### src/rtl/risc16_pkg.sv
// Shared RiSC-16 definitions: opcodes, ALU function codes, instruction field positions
// and the ID/EX payload structure used by the decode stage and the ALU.
package risc16_pkg;

  localparam int XLEN   = 16;
  localparam int NREGS  = 8;
  localparam int RIDX_W = 3;

  localparam logic [2:0] OP_ADD  = 3'b000;
  localparam logic [2:0] OP_ADDI = 3'b001;
  localparam logic [2:0] OP_NAND = 3'b010;
  localparam logic [2:0] OP_LUI  = 3'b011;
  localparam logic [2:0] OP_SW   = 3'b100;
  localparam logic [2:0] OP_LW   = 3'b101;
  localparam logic [2:0] OP_BEQ  = 3'b110;
  localparam logic [2:0] OP_JALR = 3'b111;

  localparam logic [1:0] FN_ADD  = 2'b00;
  localparam logic [1:0] FN_NAND = 2'b01;
  localparam logic [1:0] FN_LUI  = 2'b10;
  localparam logic [1:0] FN_PASS = 2'b11;

  localparam int OP_LSB = 13;
  localparam int RA_LSB = 10;
  localparam int RB_LSB = 7;
  localparam int RC_LSB = 0;

  typedef struct packed {
    logic [XLEN-1:0]   src1;
    logic [XLEN-1:0]   src2;
    logic [1:0]        func;
    logic [XLEN-1:0]   store_data;
    logic [RIDX_W-1:0] tgt;
    logic              wb_en;
    logic              mem_rd;
    logic              mem_wr;
    logic              branch;
    logic              jalr;
  } idex_t;

  function automatic logic [XLEN-1:0] sext7(input logic [6:0] imm);
    return {{9{imm[6]}}, imm};
  endfunction

  // A bubble keeps whatever datapath bits it had but must never cause side effects downstream.
  function automatic idex_t clear_ctrl(input idex_t x);
    idex_t y;
    y        = x;
    y.wb_en  = 1'b0;
    y.mem_rd = 1'b0;
    y.mem_wr = 1'b0;
    y.branch = 1'b0;
    y.jalr   = 1'b0;
    return y;
  endfunction

endpackage

### src/rtl/risc16_regfile.sv
// 8x16 architectural register file: r0 hardwired to zero, three async read ports,
// one synchronous write port with write-through to the readers.
module risc16_regfile
  import risc16_pkg::*;
(
  input  logic              clk,
  input  logic              rst_n,
  input  logic [RIDX_W-1:0] ra1,
  input  logic [RIDX_W-1:0] ra2,
  input  logic [RIDX_W-1:0] ra3,
  output logic [XLEN-1:0]   rd1,
  output logic [XLEN-1:0]   rd2,
  output logic [XLEN-1:0]   rd3,
  input  logic              we,
  input  logic [RIDX_W-1:0] wa,
  input  logic [XLEN-1:0]   wd
);

  logic [XLEN-1:0] regs_r [NREGS];

  // Read with r0 forced to zero and same-cycle writeback forwarded to the reader.
  function automatic logic [XLEN-1:0] rf_read(input logic [RIDX_W-1:0] idx);
    logic [XLEN-1:0] val;
    if (idx == 3'd0) begin
      val = 16'h0000;
    end else if (we && (idx == wa)) begin
      val = wd;
    end else begin
      val = regs_r[idx];
    end
    return val;
  endfunction

  // Register storage; writes to r0 are discarded so it stays zero.
  always_ff @(posedge clk or negedge rst_n) begin
    if (!rst_n) begin
      for (int i = 0; i < NREGS; i++) begin
        regs_r[i] <= 16'h0000;
      end
    end else if (we && (wa != 3'd0)) begin
      regs_r[wa] <= wd;
    end
  end

  // Three combinational read ports.
  always_comb begin
    rd1 = rf_read(ra1);
    rd2 = rf_read(ra2);
    rd3 = rf_read(ra3);
  end

endmodule

### src/rtl/risc16_decode_stage.sv
// RiSC-16 decode stage: decodes the instruction in ID, reads operands from the register
// file and loads the ID/EX register, honouring flush over stall over normal load.
module risc16_decode_stage
  import risc16_pkg::*;
(
  input  logic        clk,
  input  logic        rst_n,
  input  logic        id_valid,
  input  logic [15:0] id_instr,
  input  logic [15:0] id_pc,
  input  logic        stall,
  input  logic        flush,
  input  logic        wb_we,
  input  logic [2:0]  wb_addr,
  input  logic [15:0] wb_data,
  output logic        ex_valid,
  output logic [15:0] ex_src1,
  output logic [15:0] ex_src2,
  output logic [1:0]  ex_func,
  output logic [15:0] ex_store_data,
  output logic [2:0]  ex_tgt,
  output logic        ex_wb_en,
  output logic        ex_mem_rd,
  output logic        ex_mem_wr,
  output logic        ex_branch,
  output logic        ex_jalr,
  output logic [15:0] ex_pc
);

  logic [2:0]  op_s;
  logic [2:0]  ra_s;
  logic [2:0]  rb_s;
  logic [2:0]  rc_s;
  logic [6:0]  imm7_s;
  logic [9:0]  imm10_s;
  logic [2:0]  rsel1_s;
  logic [2:0]  rsel2_s;
  logic [15:0] rd1_s;
  logic [15:0] rd2_s;
  logic [15:0] rd3_s;
  logic        wr_cand_s;
  idex_t       dec_s;
  idex_t       ex_r;
  logic        ex_valid_r;
  logic [15:0] ex_pc_r;

  assign op_s    = id_instr[OP_LSB +: 3];
  assign ra_s    = id_instr[RA_LSB +: 3];
  assign rb_s    = id_instr[RB_LSB +: 3];
  assign rc_s    = id_instr[RC_LSB +: 3];
  assign imm7_s  = id_instr[6:0];
  assign imm10_s = id_instr[9:0];

  // BEQ compares regA with regB; every other format reads regB and regC.
  always_comb begin
    rsel1_s = rb_s;
    rsel2_s = rc_s;
    case (op_s)
      OP_BEQ: begin
        rsel1_s = ra_s;
        rsel2_s = rb_s;
      end
      default: begin
        rsel1_s = rb_s;
        rsel2_s = rc_s;
      end
    endcase
  end

  risc16_regfile u_regfile (
    .clk   (clk),
    .rst_n (rst_n),
    .ra1   (rsel1_s),
    .ra2   (rsel2_s),
    .ra3   (ra_s),
    .rd1   (rd1_s),
    .rd2   (rd2_s),
    .rd3   (rd3_s),
    .we    (wb_we),
    .wa    (wb_addr),
    .wd    (wb_data)
  );

  // Opcode decode into ALU operands and control; r0 as target never writes back.
  always_comb begin
    dec_s            = '0;
    wr_cand_s        = 1'b0;
    dec_s.src1       = rd1_s;
    dec_s.src2       = rd2_s;
    dec_s.func       = FN_ADD;
    dec_s.store_data = rd3_s;
    dec_s.tgt        = ra_s;
    case (op_s)
      OP_ADD:  wr_cand_s = 1'b1;
      OP_ADDI: begin
        dec_s.src2 = sext7(imm7_s);
        wr_cand_s  = 1'b1;
      end
      OP_NAND: begin
        dec_s.func = FN_NAND;
        wr_cand_s  = 1'b1;
      end
      OP_LUI: begin
        dec_s.src1 = 16'h0000;
        dec_s.src2 = {imm10_s, 6'b000000};
        dec_s.func = FN_LUI;
        wr_cand_s  = 1'b1;
      end
      OP_SW: begin
        dec_s.src2   = sext7(imm7_s);
        dec_s.mem_wr = 1'b1;
      end
      OP_LW: begin
        dec_s.src2   = sext7(imm7_s);
        dec_s.mem_rd = 1'b1;
        wr_cand_s    = 1'b1;
      end
      OP_BEQ: begin
        dec_s.func   = FN_PASS;
        dec_s.branch = 1'b1;
      end
      OP_JALR: begin
        dec_s.src2 = 16'h0000;
        dec_s.func = FN_PASS;
        dec_s.jalr = 1'b1;
        wr_cand_s  = 1'b1;
      end
      default: wr_cand_s = 1'b0;
    endcase
    dec_s.wb_en = wr_cand_s && (ra_s != 3'd0);
  end

  // ID/EX register: flush beats stall beats load.
  always_ff @(posedge clk or negedge rst_n) begin
    if (!rst_n) begin
      ex_r       <= '0;
      ex_valid_r <= 1'b0;
      ex_pc_r    <= 16'h0000;
    end else if (flush) begin
      ex_r       <= clear_ctrl(ex_r);
      ex_valid_r <= 1'b0;
    end else if (!stall) begin
      ex_r       <= id_valid ? dec_s : clear_ctrl(dec_s);
      ex_valid_r <= id_valid;
      ex_pc_r    <= id_pc;
    end
  end

  assign ex_valid      = ex_valid_r;
  assign ex_src1       = ex_r.src1;
  assign ex_src2       = ex_r.src2;
  assign ex_func       = ex_r.func;
  assign ex_store_data = ex_r.store_data;
  assign ex_tgt        = ex_r.tgt;
  assign ex_wb_en      = ex_r.wb_en;
  assign ex_mem_rd     = ex_r.mem_rd;
  assign ex_mem_wr     = ex_r.mem_wr;
  assign ex_branch     = ex_r.branch;
  assign ex_jalr       = ex_r.jalr;
  assign ex_pc         = ex_pc_r;

endmodule

### config.mk
export PLATFORM = asap7
export DESIGN_NAME = risc16_decode_stage
export DESIGN_NICKNAME = d
export VERILOG_FILES = /design/src/rtl/risc16_pkg.sv /design/src/rtl/risc16_regfile.sv /design/src/rtl/risc16_decode_stage.sv
export SDC_FILE = /design/constraint.sdc
export NUM_CORES = 1
export LEC_CHECK = 0
export BUFFER_PORTS_ARGS = -buffer_cell BUFx2_ASAP7_75t_R
export CAP_MARGIN = 20
export CORE_UTILIZATION = 50
export CORNER = TC
export CTS_CLUSTER_SIZE = 16
export DETAILED_ROUTE_END_ITERATION = 10
export PLACE_DENSITY_LB_ADDON = 0.1
export SETUP_SLACK_MARGIN = 30.0
export SKIP_LAST_GASP = 1
export SYNTH_ARGS = -nofsm -noshare
export SYNTH_HDL_FRONTEND = slang
export SYNTH_SLANG_ARGS = --single-unit
### constraint.sdc
# times in ps, capacitances in fF
create_clock -name clk -period 330 [get_ports clk]
set_clock_uncertainty 5 [all_clocks]
set_input_delay 0 -clock clk [delete_from_list [all_inputs] [get_ports clk]]
set_output_delay 0 -clock clk [all_outputs]
set_load 1 [all_outputs]
==> results of run 1 <==
==> worst max-delay path by stage <==
stage,start,cells past startpoint,end
6_report,id_instr[15],11,ex_src1[7]
4_1_cts,id_instr[15],11,ex_src1[1]
3_3_place_gp,id_instr[15],8,ex_src1[10]
2_1_floorplan,wb_addr[1],9,ex_src2[10]
5_1_grt,id_instr[15],11,ex_src1[1]
3_5_place_dp,id_instr[15],8,ex_src1[9]
==> worst min-delay path, delay by kind of cell <==
kind,cells,cell delay (ps)
compound gates,3,61
buf+inv,3,53
==> final cells by class <==
| class | instances | area, um^2 | share of cell area [%] |
|---|---|---|---|
| inverter | 147 | 6.46 | 2.89 |
| tie | 187 | 8.18 | 3.66 |
| timing repair buffer | 400 | 31.2 | 14.0 |
| clock buffer | 21 | 3.89 | 1.74 |
| multi-input combinational | 934 | 97.1 | 43.5 |
| tap | 140 | 4.08 | 1.83 |
| clock inverter | 11 | 1.44 | 0.647 |
| sequential | 187 | 70.9 | 31.8 |
==> power breakdown <==
| part | internal [mW] | switching [mW] | leakage, nW |
|---|---|---|---|
| Clock | 0.258 | 0.268 | 6.94 |
| Sequential | 0.735 | 0.151 | 32.8 |
| Combinational | 0.444 | 0.377 | 110 |
==> state kept, by name (all words and copies together), names as in the netlist <==
signal / flops
u_regfile.regs_r: 112
ex_pc: 16
ex_src1: 16
ex_src2: 16
ex_store_data: 16
ex_tgt: 3
ex_func: 2
ex_branch: 1
ex_jalr: 1
ex_mem_rd: 1
ex_mem_wr: 1
ex_valid: 1
ex_wb_en: 1
==> layout by cell type, fill, tap and decap left out, types with 10 or more instances in the layout <==
cell type    count
BUFx2          343
AO21x1         204
DFFASRHQNx1    187
TIEHIx1        187
INVx1          146
OA21x2         110
NAND2x1        107
NOR2x1          90
AND3x1          82
OA211x2         63
AND2x2          49
OR3x1           40
BUFx3           40
AO221x1         29
AO32x1          29
AOI221x1        26
AO222x2         19
BUFx10          18
AO22x1          17
BUFx6f          16
OAI21x1         15
AOI211x1        12
AO31x2          10
==> kinds of logic (layout without fill, tap and decap cells) <==
kind of cell | after synthesis | after routing | share of synthesized area [%]
DFF | 187 | 187 | 38.4
buffers and inverters | 281 | 579 | 9.05
and+or+nand+nor | 390 | 390 | 18.8
AOI/OAI and AO/OA | 539 | 539 | 33.4
other | 1 | 187 | 0.0237
xor gates and xnor gates | 5 | 5 | 0.434
==> layer usage <==
metal / vias up / track usage (%)
M4: 116 / 5.15
M3: 1533 / 27.2
M2: 8977 / 38.2
M1: 5711 / -
M6: 0 / 0
M7: - / 0
M5: 2 / 2.04
==> timing repair <==
item                       CTS  global route
setup endpoints to repair    0             0
hold buffers               212             0
hold endpoints to repair   345             0
==> results.json, run 1 <==
{
  "yosysTopAreaCell": "DFFASRHQNx1",
  "worstHoldStart": "id_instr[5]",
  "synthesis.area_um2": 185,
  "synth_most_common_cell": "AO21x1",
  "drive_gt1_share_pct": 36.9,
  "die_w_um": 21.2,
  "n_fill_cell": 1979,
  "vias": 16300,
  "start_util_pct": 51.0,
  "synth_cell_types": 36,
  "slew_headroom_pct": 33.4,
  "route.detailed.drc": 0,
  "path_common_cell": "BUFx2",
  "rows": 70,
  "min_period_ps": 278,
  "dp_cells": 1783,
  "antenna_left": 0,
  "cts_buffers": 17,
  "hold_violations": 0,
  "globalplace.congestion": 0.633,
  "r2r_slack_ps": 67,
  "grt_pass1_wl_mm": 8.23,
  "crit_fanout": 48,
  "drv_cap": 0,
  "fin_ws_ps": 52.4,
  "async_flop_share_pct": 100,
  "reg2regPathDepth": 6,
  "pre_cts_ws_ps": -0.336,
  "grt_max_degree": 73,
  "grt_pass1_vias": 13500,
  "wl_per_cell_um": 2.77,
  "place_area_um2": 202,
  "design_area_um2": 223,
  "clk_latency_ps": 90,
  "peakVddDrop_mv": 4.41,
  "dr.pass1.iters": 4,
  "io_buffers": 131,
  "clockBufferDepth": 2,
  "cts_max_level": 4,
  "cp_slowest_cell": "AND3x1",
  "max_slew.worst_pin.slew_ps": 213,
  "cts_setup_buffers": 0,
  "avgViaCountPerCell": 8.06,
  "hp-class": "in2reg",
  "yosys-top-cells-area": "DFFASRHQNx1, AO21x1, OA21x2, NAND2x1, BUFx2",
  "seq_area_frac_synth_pct": 38.4,
  "nets": 1931,
  "cts-root-buf": "BUFx4",
  "r2r_end": "ex_store_data[14]",
  "finalCritPeriodShare_pct": 84.1,
  "arrival_ps": 336,
  "io_pins": 132,
  "clk_pin_slew_worst_paths_ps": 21,
  "dpl.hpwl_mm": 3.72,
  "setup_viol": 0,
  "m2_length_mm": 2.08,
  "cp.buffers_inverters": 5,
  "syn_avg_cell_area_um2": 0.132,
  "syn_to_final_growth_pct": 20.8,
  "status": "finished, final reports clean",
  "leakagePower_nw": 150,
  "max_stage_delay_ps": 36,
  "overflow": 0,
  "layoutNonFillerInstCount": 2027,
  "holdPathEnd": "ex_src2[11]",
  "grt_usage_pct": 14.7,
  "wl_mm": 5.61,
  "routed-wl-m3_mm": 2.52,
  "synth_seq_cells": 187,
  "power_mw": 2.23,
  "endpoint_kind": "register",
  "m4_length_um": 906,
  "required_ps": 389,
  "crit_chain": "BUFx2 > BUFx2 > BUFx2 > BUFx2 > AND2x4 > AO21x1 > BUFx6f > AND3x1 > AO221x1 > AOI221x1 > AO222x2",
  "powerDensity_nw_per_um2": 10000,
  "ys.flop_type": "DFFASRHQNx1",
  "holdWs_ps": 3.75,
  "tns_ps": 0,
  "cts_tree": "done",
  "dieArea_um2": 450,
  "cts.sink_count": 187,
  "rsz0062_at_grt": "no",
  "yosys-top-cells-count": "AO21x1, DFFASRHQNx1, INVx1",
  "cp_top_family": "buffers and inverters",
  "core-area_um2": 362,
  "post-route-util_pct": 61.6,
  "die_y_um": 21.2,
  "drv_slew": 0,
  "critPathKind": "in2reg",
  "max_freq_mhz": 3600,
  "hold_depth": 6,
  "first_iter_violations": 487,
  "antenna_cells": 0,
  "yosysWarnings": 1,
  "start_kind": "input pin",
  "synth_cells": 1403,
  "synth.top_cell.area_share_pct": 38.4,
  "rr_startpoint": "u_regfile.regs_r[46]"
}
(Power assumes the default switching activity.)
==> run 2: changes to the inputs <==
==> constraint.sdc (replaced) <==
# times in ps, capacitances in fF
create_clock -name clk -period 240 [get_ports clk]
set_clock_uncertainty 5 [all_clocks]
set_input_delay 0 -clock clk [delete_from_list [all_inputs] [get_ports clk]]
set_output_delay 0 -clock clk [all_outputs]
set_load 1 [all_outputs]
==> run 2 against run 1 <==
Net effect:
- combinational power increased by 75%
- worst setup slack got worse by 52 ps
- critical path type is now reg2reg
- sequential share of layout area shrank 2.6 points
- total power up 49%
- count of clock-buffer cells in the layout rose by 1
- register-to-register slack worse by 66 ps
- clock power up 41%
- sequential power grew 29%
- wire length grew 8.3%
==> results.json, run 2 (synthesis gave the netlist of run 1 again) <==
{
  "status": "finished, final reports clean",
  "grt_pass1_vias": 14600,
  "rows": 70,
  "die_w_um": 21.2,
  "grt_usage_pct": 15.9,
  "r2r_slack_ps": 0.7,
  "routed-wl-m3_mm": 2.84,
  "rr_startpoint": "u_regfile.regs_r[45]",
  "overflow": 0,
  "min_period_ps": 239,
  "grt_max_degree": 53,
  "cts_max_level": 4,
  "r2r_end": "ex_store_data[13]",
  "peakVddDrop_mv": 5.44,
  "power_frac_clock_pct": 22.3,
  "max_freq_mhz": 4180,
  "die_y_um": 21.2,
  "max_slew.worst_pin.slew_ps": 152,
  "start_kind": "register",
  "core-area_um2": 362,
  "n_fill_cell": 1929,
  "final_common_cell": "BUFx2",
  "endpoint_kind": "register",
  "cp-startpoint": "u_regfile.regs_r[45]",
  "io_buffers": 131,
  "swShare_pct": 34.8,
  "crit_fanout": 2,
  "p_seq_share_pct": 34.3,
  "antenna_cells": 0,
  "reg2regPathDepth": 6,
  "route.detailed.drc": 0,
  "drv_slew": 0,
  "syn_to_final_growth_pct": 31.5,
  "powerDensity_nw_per_um2": 13700,
  "hp-class": "in2reg",
  "post-route-util_pct": 67.1,
  "wl_mm": 6.07,
  "pre_cts_ws_ps": -47.0,
  "globalplace.congestion": 0.685,
  "place_area_um2": 219,
  "avgViaCountPerCell": 7.82,
  "power.internal_mw": 2.17,
  "fin_ws_ps": 0.691,
  "first_iter_violations": 468,
  "rsz0062_at_grt": "yes",
  "dr.pass1.iters": 5,
  "largest-register": "u_regfile.regs_r",
  "wl_per_cell_um": 2.72,
  "power_mw": 3.32,
  "start_util_pct": 51.0,
  "vias": 17400,
  "clk_pin_slew_worst_paths_ps": 19,
  "m4_length_mm": 1.09,
  "mostFrequentLayoutCells": "BUFx2, BUFx3, AO21x1, DFFASRHQNx1, TIEHIx1",
  "drv_cap": 0,
  "layoutNonFillerInstCount": 2228,
  "cts.sink_count": 187,
  "largest_reg_flops": 112,
  "m2_length_mm": 2.02,
  "p_sw_mw": 1.16,
  "leakagePower_nw": 178,
  "design_area_um2": 243,
  "dp_cells": 1948,
  "arrival_ps": 314,
  "cts_buffers": 17,
  "nets": 2132,
  "antenna_left": 0,
  "comb_power_share_pct": 43.4,
  "finalCritPeriodShare_pct": 99.7,
  "io_pins": 132,
  "grt_pass1_wl_mm": 8.82,
  "drive_gt1_share_pct": 43.2,
  "clockBufferDepth": 2,
  "clk_latency_ps": 91,
  "cp-endpoint": "ex_store_data[13]",
  "required_ps": 315,
  "holdWs_ps": 2.54,
  "cts_tree": "done",
  "cts-root-buf": "BUFx4",
  "hold_violations": 0,
  "setup_viol": 0,
  "dpl.hpwl_mm": 4.16,
  "dieArea_um2": 450,
  "slew_headroom_pct": 52.6,
  "tns_ps": 0,
  "critPathKind": "reg2reg"
}
-- run 2: cell types whose count changed in the layout (fill, tap and decap cells not counted), moves of 2 or more --
cell          previous run  this run
INVx6                    0         2
AND3x4                   0         2
BUFx2                  343       335
CKINVDCx5p33             2         0
BUFx3                   40       214
INVx3                    4         2
BUFx6f                  16        51
-- run 2: cell type report --
cell class / count / area (um^2) / share of cell area (%)
Tie cell: 187 / 8.18 / 3.37
Clock buffer: 22 / 4.07 / 1.67
Tap cell: 140 / 4.08 / 1.68
Inverter: 147 / 6.47 / 2.66
Sequential cell: 187 / 70.9 / 29.2
Multi-Input combinational cell: 934 / 97.4 / 40.1
Timing Repair Buffer: 601 / 50.9 / 21.0
Clock inverter: 10 / 1.01 / 0.414
-- run 2: worst max-delay path: stages (launching register included) --
cell         delay, ps
DFFASRHQNx1         63
NAND2x1             13
OA211x2             39
OR3x1               28
OA211x2             37
AO21x1              22
AO22x1              25
-- run 2: power by group through the flow --
stage / Sequential [mW] / Combinational, mW / Clock [mW]
2_1_floorplan: 1.19 / 0.838 / 0
3_3_place_gp: 1.16 / 1.27 / 0
3_5_place_dp: 1.16 / 1.28 / 0
4_1_cts: 1.14 / 1.39 / 0.741
5_1_grt: 1.15 / 1.50 / 0.766
6_report: 1.14 / 1.44 / 0.741
-- run 2: worst min path at each step --
stage | start | end | slack, ps | depth (start not counted)
finish | id_instr[1] | ex_src2[1] | 3 | 6
CTS | id_instr[1] | ex_src2[1] | 0.2 | 6
detailed placement | rst_n | u_regfile.regs_r[1] | 11 | 1
global placement | rst_n | u_regfile.regs_r[35] | 14 | 1
floorplan | rst_n | ex_branch | -26 | 0
global route | wb_addr[2] | u_regfile.regs_r[32] | -0.3 | 5
-- run 2: timing repair --
item	4_1_cts	5_1_grt
gates cloned	0	1
endpoints found under the hold margin	354	2
pin swaps	11	25
setup endpoints to repair	28	53
setup buffers	18	20
hold buffers	207	2
-- run 2: routing by layer --
| metal | GRT usage, % | part of all wire, % | vias to the layer above |
|---|---|---|---|
| M7 | 0 | 0 | - |
| M6 | 0 | 0.016 | 0 |
| M5 | 2.34 | 1.8 | 2 |
| M4 | 6.65 | 18 | 140 |
| M3 | 31.1 | 47 | 1698 |
| M2 | 38.1 | 33 | 9472 |
| M1 | - | - | 6113 |
==> run 3: changes to the inputs <==
--- a/config.mk
+++ b/config.mk
@@ -5,6 +5,7 @@
 export SDC_FILE = /design/constraint.sdc
 export NUM_CORES = 1
 export LEC_CHECK = 0
+export ABC_AREA = 1
 export BUFFER_PORTS_ARGS = -buffer_cell BUFx2_ASAP7_75t_R
 export CAP_MARGIN = 20
 export CORE_UTILIZATION = 50
@@ -17,3 +18,4 @@
 export SYNTH_ARGS = -nofsm -noshare
 export SYNTH_HDL_FRONTEND = slang
 export SYNTH_SLANG_ARGS = --single-unit
+export TNS_END_PERCENT = 5
==> run 3 against run 2 <==
Net effect:
- combinational power about the same
- sequential share of layout area down 2.6 points
- total power shrank 1.3%
- synthesized area is 9.8% higher
- die area rose by 8.8%
- synthesized cell count grew 17%
- utilization is 0.58 points lower
- largest cell class unchanged
==> results.json, run 3 <==
{
  "status": "finished, final reports clean",
  "cts_tree": "done",
  "fin_ws_ps": 11.0,
  "antenna_cells": 0,
  "io_pins": 132,
  "routed-wl-m3_mm": 3.38,
  "tns_ps": 0,
  "cts_buffers": 17,
  "yosys-top-cells-count": "NOR2x1, AO21x1, OAI21x1",
  "antenna_left": 0,
  "syn_to_final_growth_pct": 31.6,
  "syn_avg_cell_area_um2": 0.124,
  "route.detailed.drc": 0,
  "required_ps": 303,
  "clockBufferDepth": 2,
  "hold_violations": 0,
  "drive_gt1_share_pct": 31.9,
  "cp-endpoint": "ex_src1[7]",
  "place_area_um2": 241,
  "slew_headroom_pct": 14.6,
  "cp_slowest_cell": "OR3x1",
  "dieArea_um2": 490,
  "clk_latency_ps": 95,
  "max_slew.worst_pin.slew_ps": 273,
  "start_kind": "input pin",
  "max_stage_delay_ps": 42,
  "synth_cell_types": 34,
  "yosysWarnings": 1,
  "nets": 2424,
  "async_flop_share_pct": 100,
  "hp-class": "in2reg",
  "cts_max_level": 4,
  "wl_mm": 5.95,
  "clk_pin_slew_worst_paths_ps": 20,
  "globalplace.congestion": 0.607,
  "synth_cells": 1636,
  "die_w_um": 22.1,
  "finalCritPeriodShare_pct": 95.4,
  "peakVddDrop_mv": 5.47,
  "max_freq_mhz": 4370,
  "overflow": 0,
  "synth_most_common_cell": "NOR2x1",
  "core-area_um2": 401,
  "start_util_pct": 50.5,
  "powerDensity_nw_per_um2": 12300,
  "grt_max_degree": 53,
  "yosys-top-cells-area": "DFFASRHQNx1, OAI21x1, NOR2x1, AO21x1, AOI21x1",
  "ys.flop_type": "DFFASRHQNx1",
  "rows": 74,
  "grt_pass1_wl_mm": 9.05,
  "leakagePower_nw": 195,
  "r2r_slack_ps": 14,
  "cts.sink_count": 187,
  "m4_length_um": 469,
  "crit_fanout": 24,
  "drv_cap": 0,
  "cp-startpoint": "id_instr[15]",
  "seq_area_frac_synth_pct": 35.0,
  "final_common_cell": "BUFx2",
  "grt_pass1_vias": 16800,
  "crit_chain": "BUFx2 > BUFx2 > NAND2x2 > NOR2x2 > NAND2x1 > NAND2x1 > BUFx6f > OR3x1 > AOI21x1 > NOR3x1 > OAI21x1",
  "post-route-util_pct": 66.5,
  "vias": 17900,
  "rr_startpoint": "u_regfile.regs_r[57]",
  "r2r_end": "ex_store_data[9]",
  "reg2regPathDepth": 5,
  "first_iter_violations": 487,
  "io_buffers": 131,
  "die_y_um": 22.1,
  "synth_seq_cells": 187,
  "arrival_ps": 292,
  "largest-register": "u_regfile.regs_r",
  "min_period_ps": 229,
  "rsz0062_at_grt": "yes",
  "yosysTopAreaCell": "DFFASRHQNx1",
  "n_fill_cell": 2302,
  "avgViaCountPerCell": 7.06,
  "drv_slew": 0,
  "synthesis.area_um2": 203,
  "critPathKind": "in2reg",
  "grt_usage_pct": 15.1,
  "dr.pass1.iters": 4,
  "setup_viol": 0,
  "design_area_um2": 267,
  "endpoint_kind": "register",
  "mostFrequentLayoutCells": "BUFx2, NOR2x1, AO21x1, OAI21x1, INVx1",
  "dpl.hpwl_mm": 4.42,
  "m2_length_mm": 1.87,
  "synth.top_cell.area_share_pct": 35.0,
  "cts-root-buf": "BUFx4",
  "largest_reg_flops": 112,
  "pre_cts_ws_ps": -61.7,
  "wl_per_cell_um": 2.35
}
run 3: cell types whose count changed in the layout (fill, tap and decap cells not counted), sizes merged, moves of 47 or more:
cell and delta:
INV +84, AOI21 +132, NOR2 +220, OA211 -47, OAI21 +216, OA21 -78
BUF +47, AND3 -78, NAND2 -85
run 3: metal layers:
metal  track usage (%)  up-vias  share of wire (%)
M5                4.33        0                3.8
M7                   0        -                  0
M2                30.4     9945                 31
M1                   -     6643                  -
M6                   0        0                  0
M4                2.55      191                7.9
M3                35.4     1076                 57
run 3: what timing repair did:
item,CTS,global route
endpoints found under the setup margin,31,77
setup buffers,2,0
gates cloned,0,0
hold buffers,279,0
pin swaps,8,6
hold endpoints to repair,374,0
resized for setup,0,1
run 3: worst max-delay path, delay by kind of cell:
family,cells,cell delay [ps]
AOI/OAI and AO/OA,2,31
and+or+nand+nor,6,154
buffers and inverters,3,86
run 3: report_power, final:
group          internal, mW  switching, mW  leakage, nW  total, mW
logic                 0.656          0.774          157       1.43
registers             0.965          0.140         31.6       1.11
clock network         0.358          0.385         6.95      0.744
run 3: cell families after synthesis:
family,count (synthesis),synth area share (%)
and+or+nand+nor,402,18.5
xor gates and xnor gates,3,0.244
other,1,0.0216
AOI/OAI and AO/OA,687,36.4
buffers and inverters,356,9.84
DFF,187,35.0
run 3: metrics by stage:
step           hold WS, ps  power [mW]  cells
6_report              5.84        3.28   2528
5_1_grt              0.160        3.38   2528
4_1_cts             0.0195        3.27   2528
3_5_place_dp          14.7        2.44   2215
3_3_place_gp          15.5        2.43   2215
2_1_floorplan        -26.2        2.01   1822
run 3: how the worst min path moves through the flow:
stage / from / endpoint / slack, ps / cells past startpoint
2_1_floorplan: rst_n / ex_branch / -26 / 0
3_3_place_gp: rst_n / ex_pc[3] / 15 / 1
3_5_place_dp: rst_n / ex_pc[3] / 15 / 1
4_1_cts: id_pc[10] / ex_pc[10] / 0.02 / 7
5_1_grt: id_pc[10] / ex_pc[10] / 0.2 / 7
6_report: flush / ex_src1[13] / 6 / 6
run 3: final cells by class:
| class | instances | area, um^2 | share of cell area (%) |
|---|---|---|---|
| multi-input cells | 1092 | 112 | 41.9 |
| tie cells | 187 | 8.18 | 3.06 |
| flip-flops and latches | 187 | 70.9 | 26.6 |
| repair buffers | 649 | 55.6 | 20.8 |
| clock inverters | 11 | 1.62 | 0.606 |
| inverters | 233 | 10.4 | 3.91 |
| clock buffers | 21 | 3.92 | 1.47 |
| well taps | 148 | 4.32 | 1.62 |
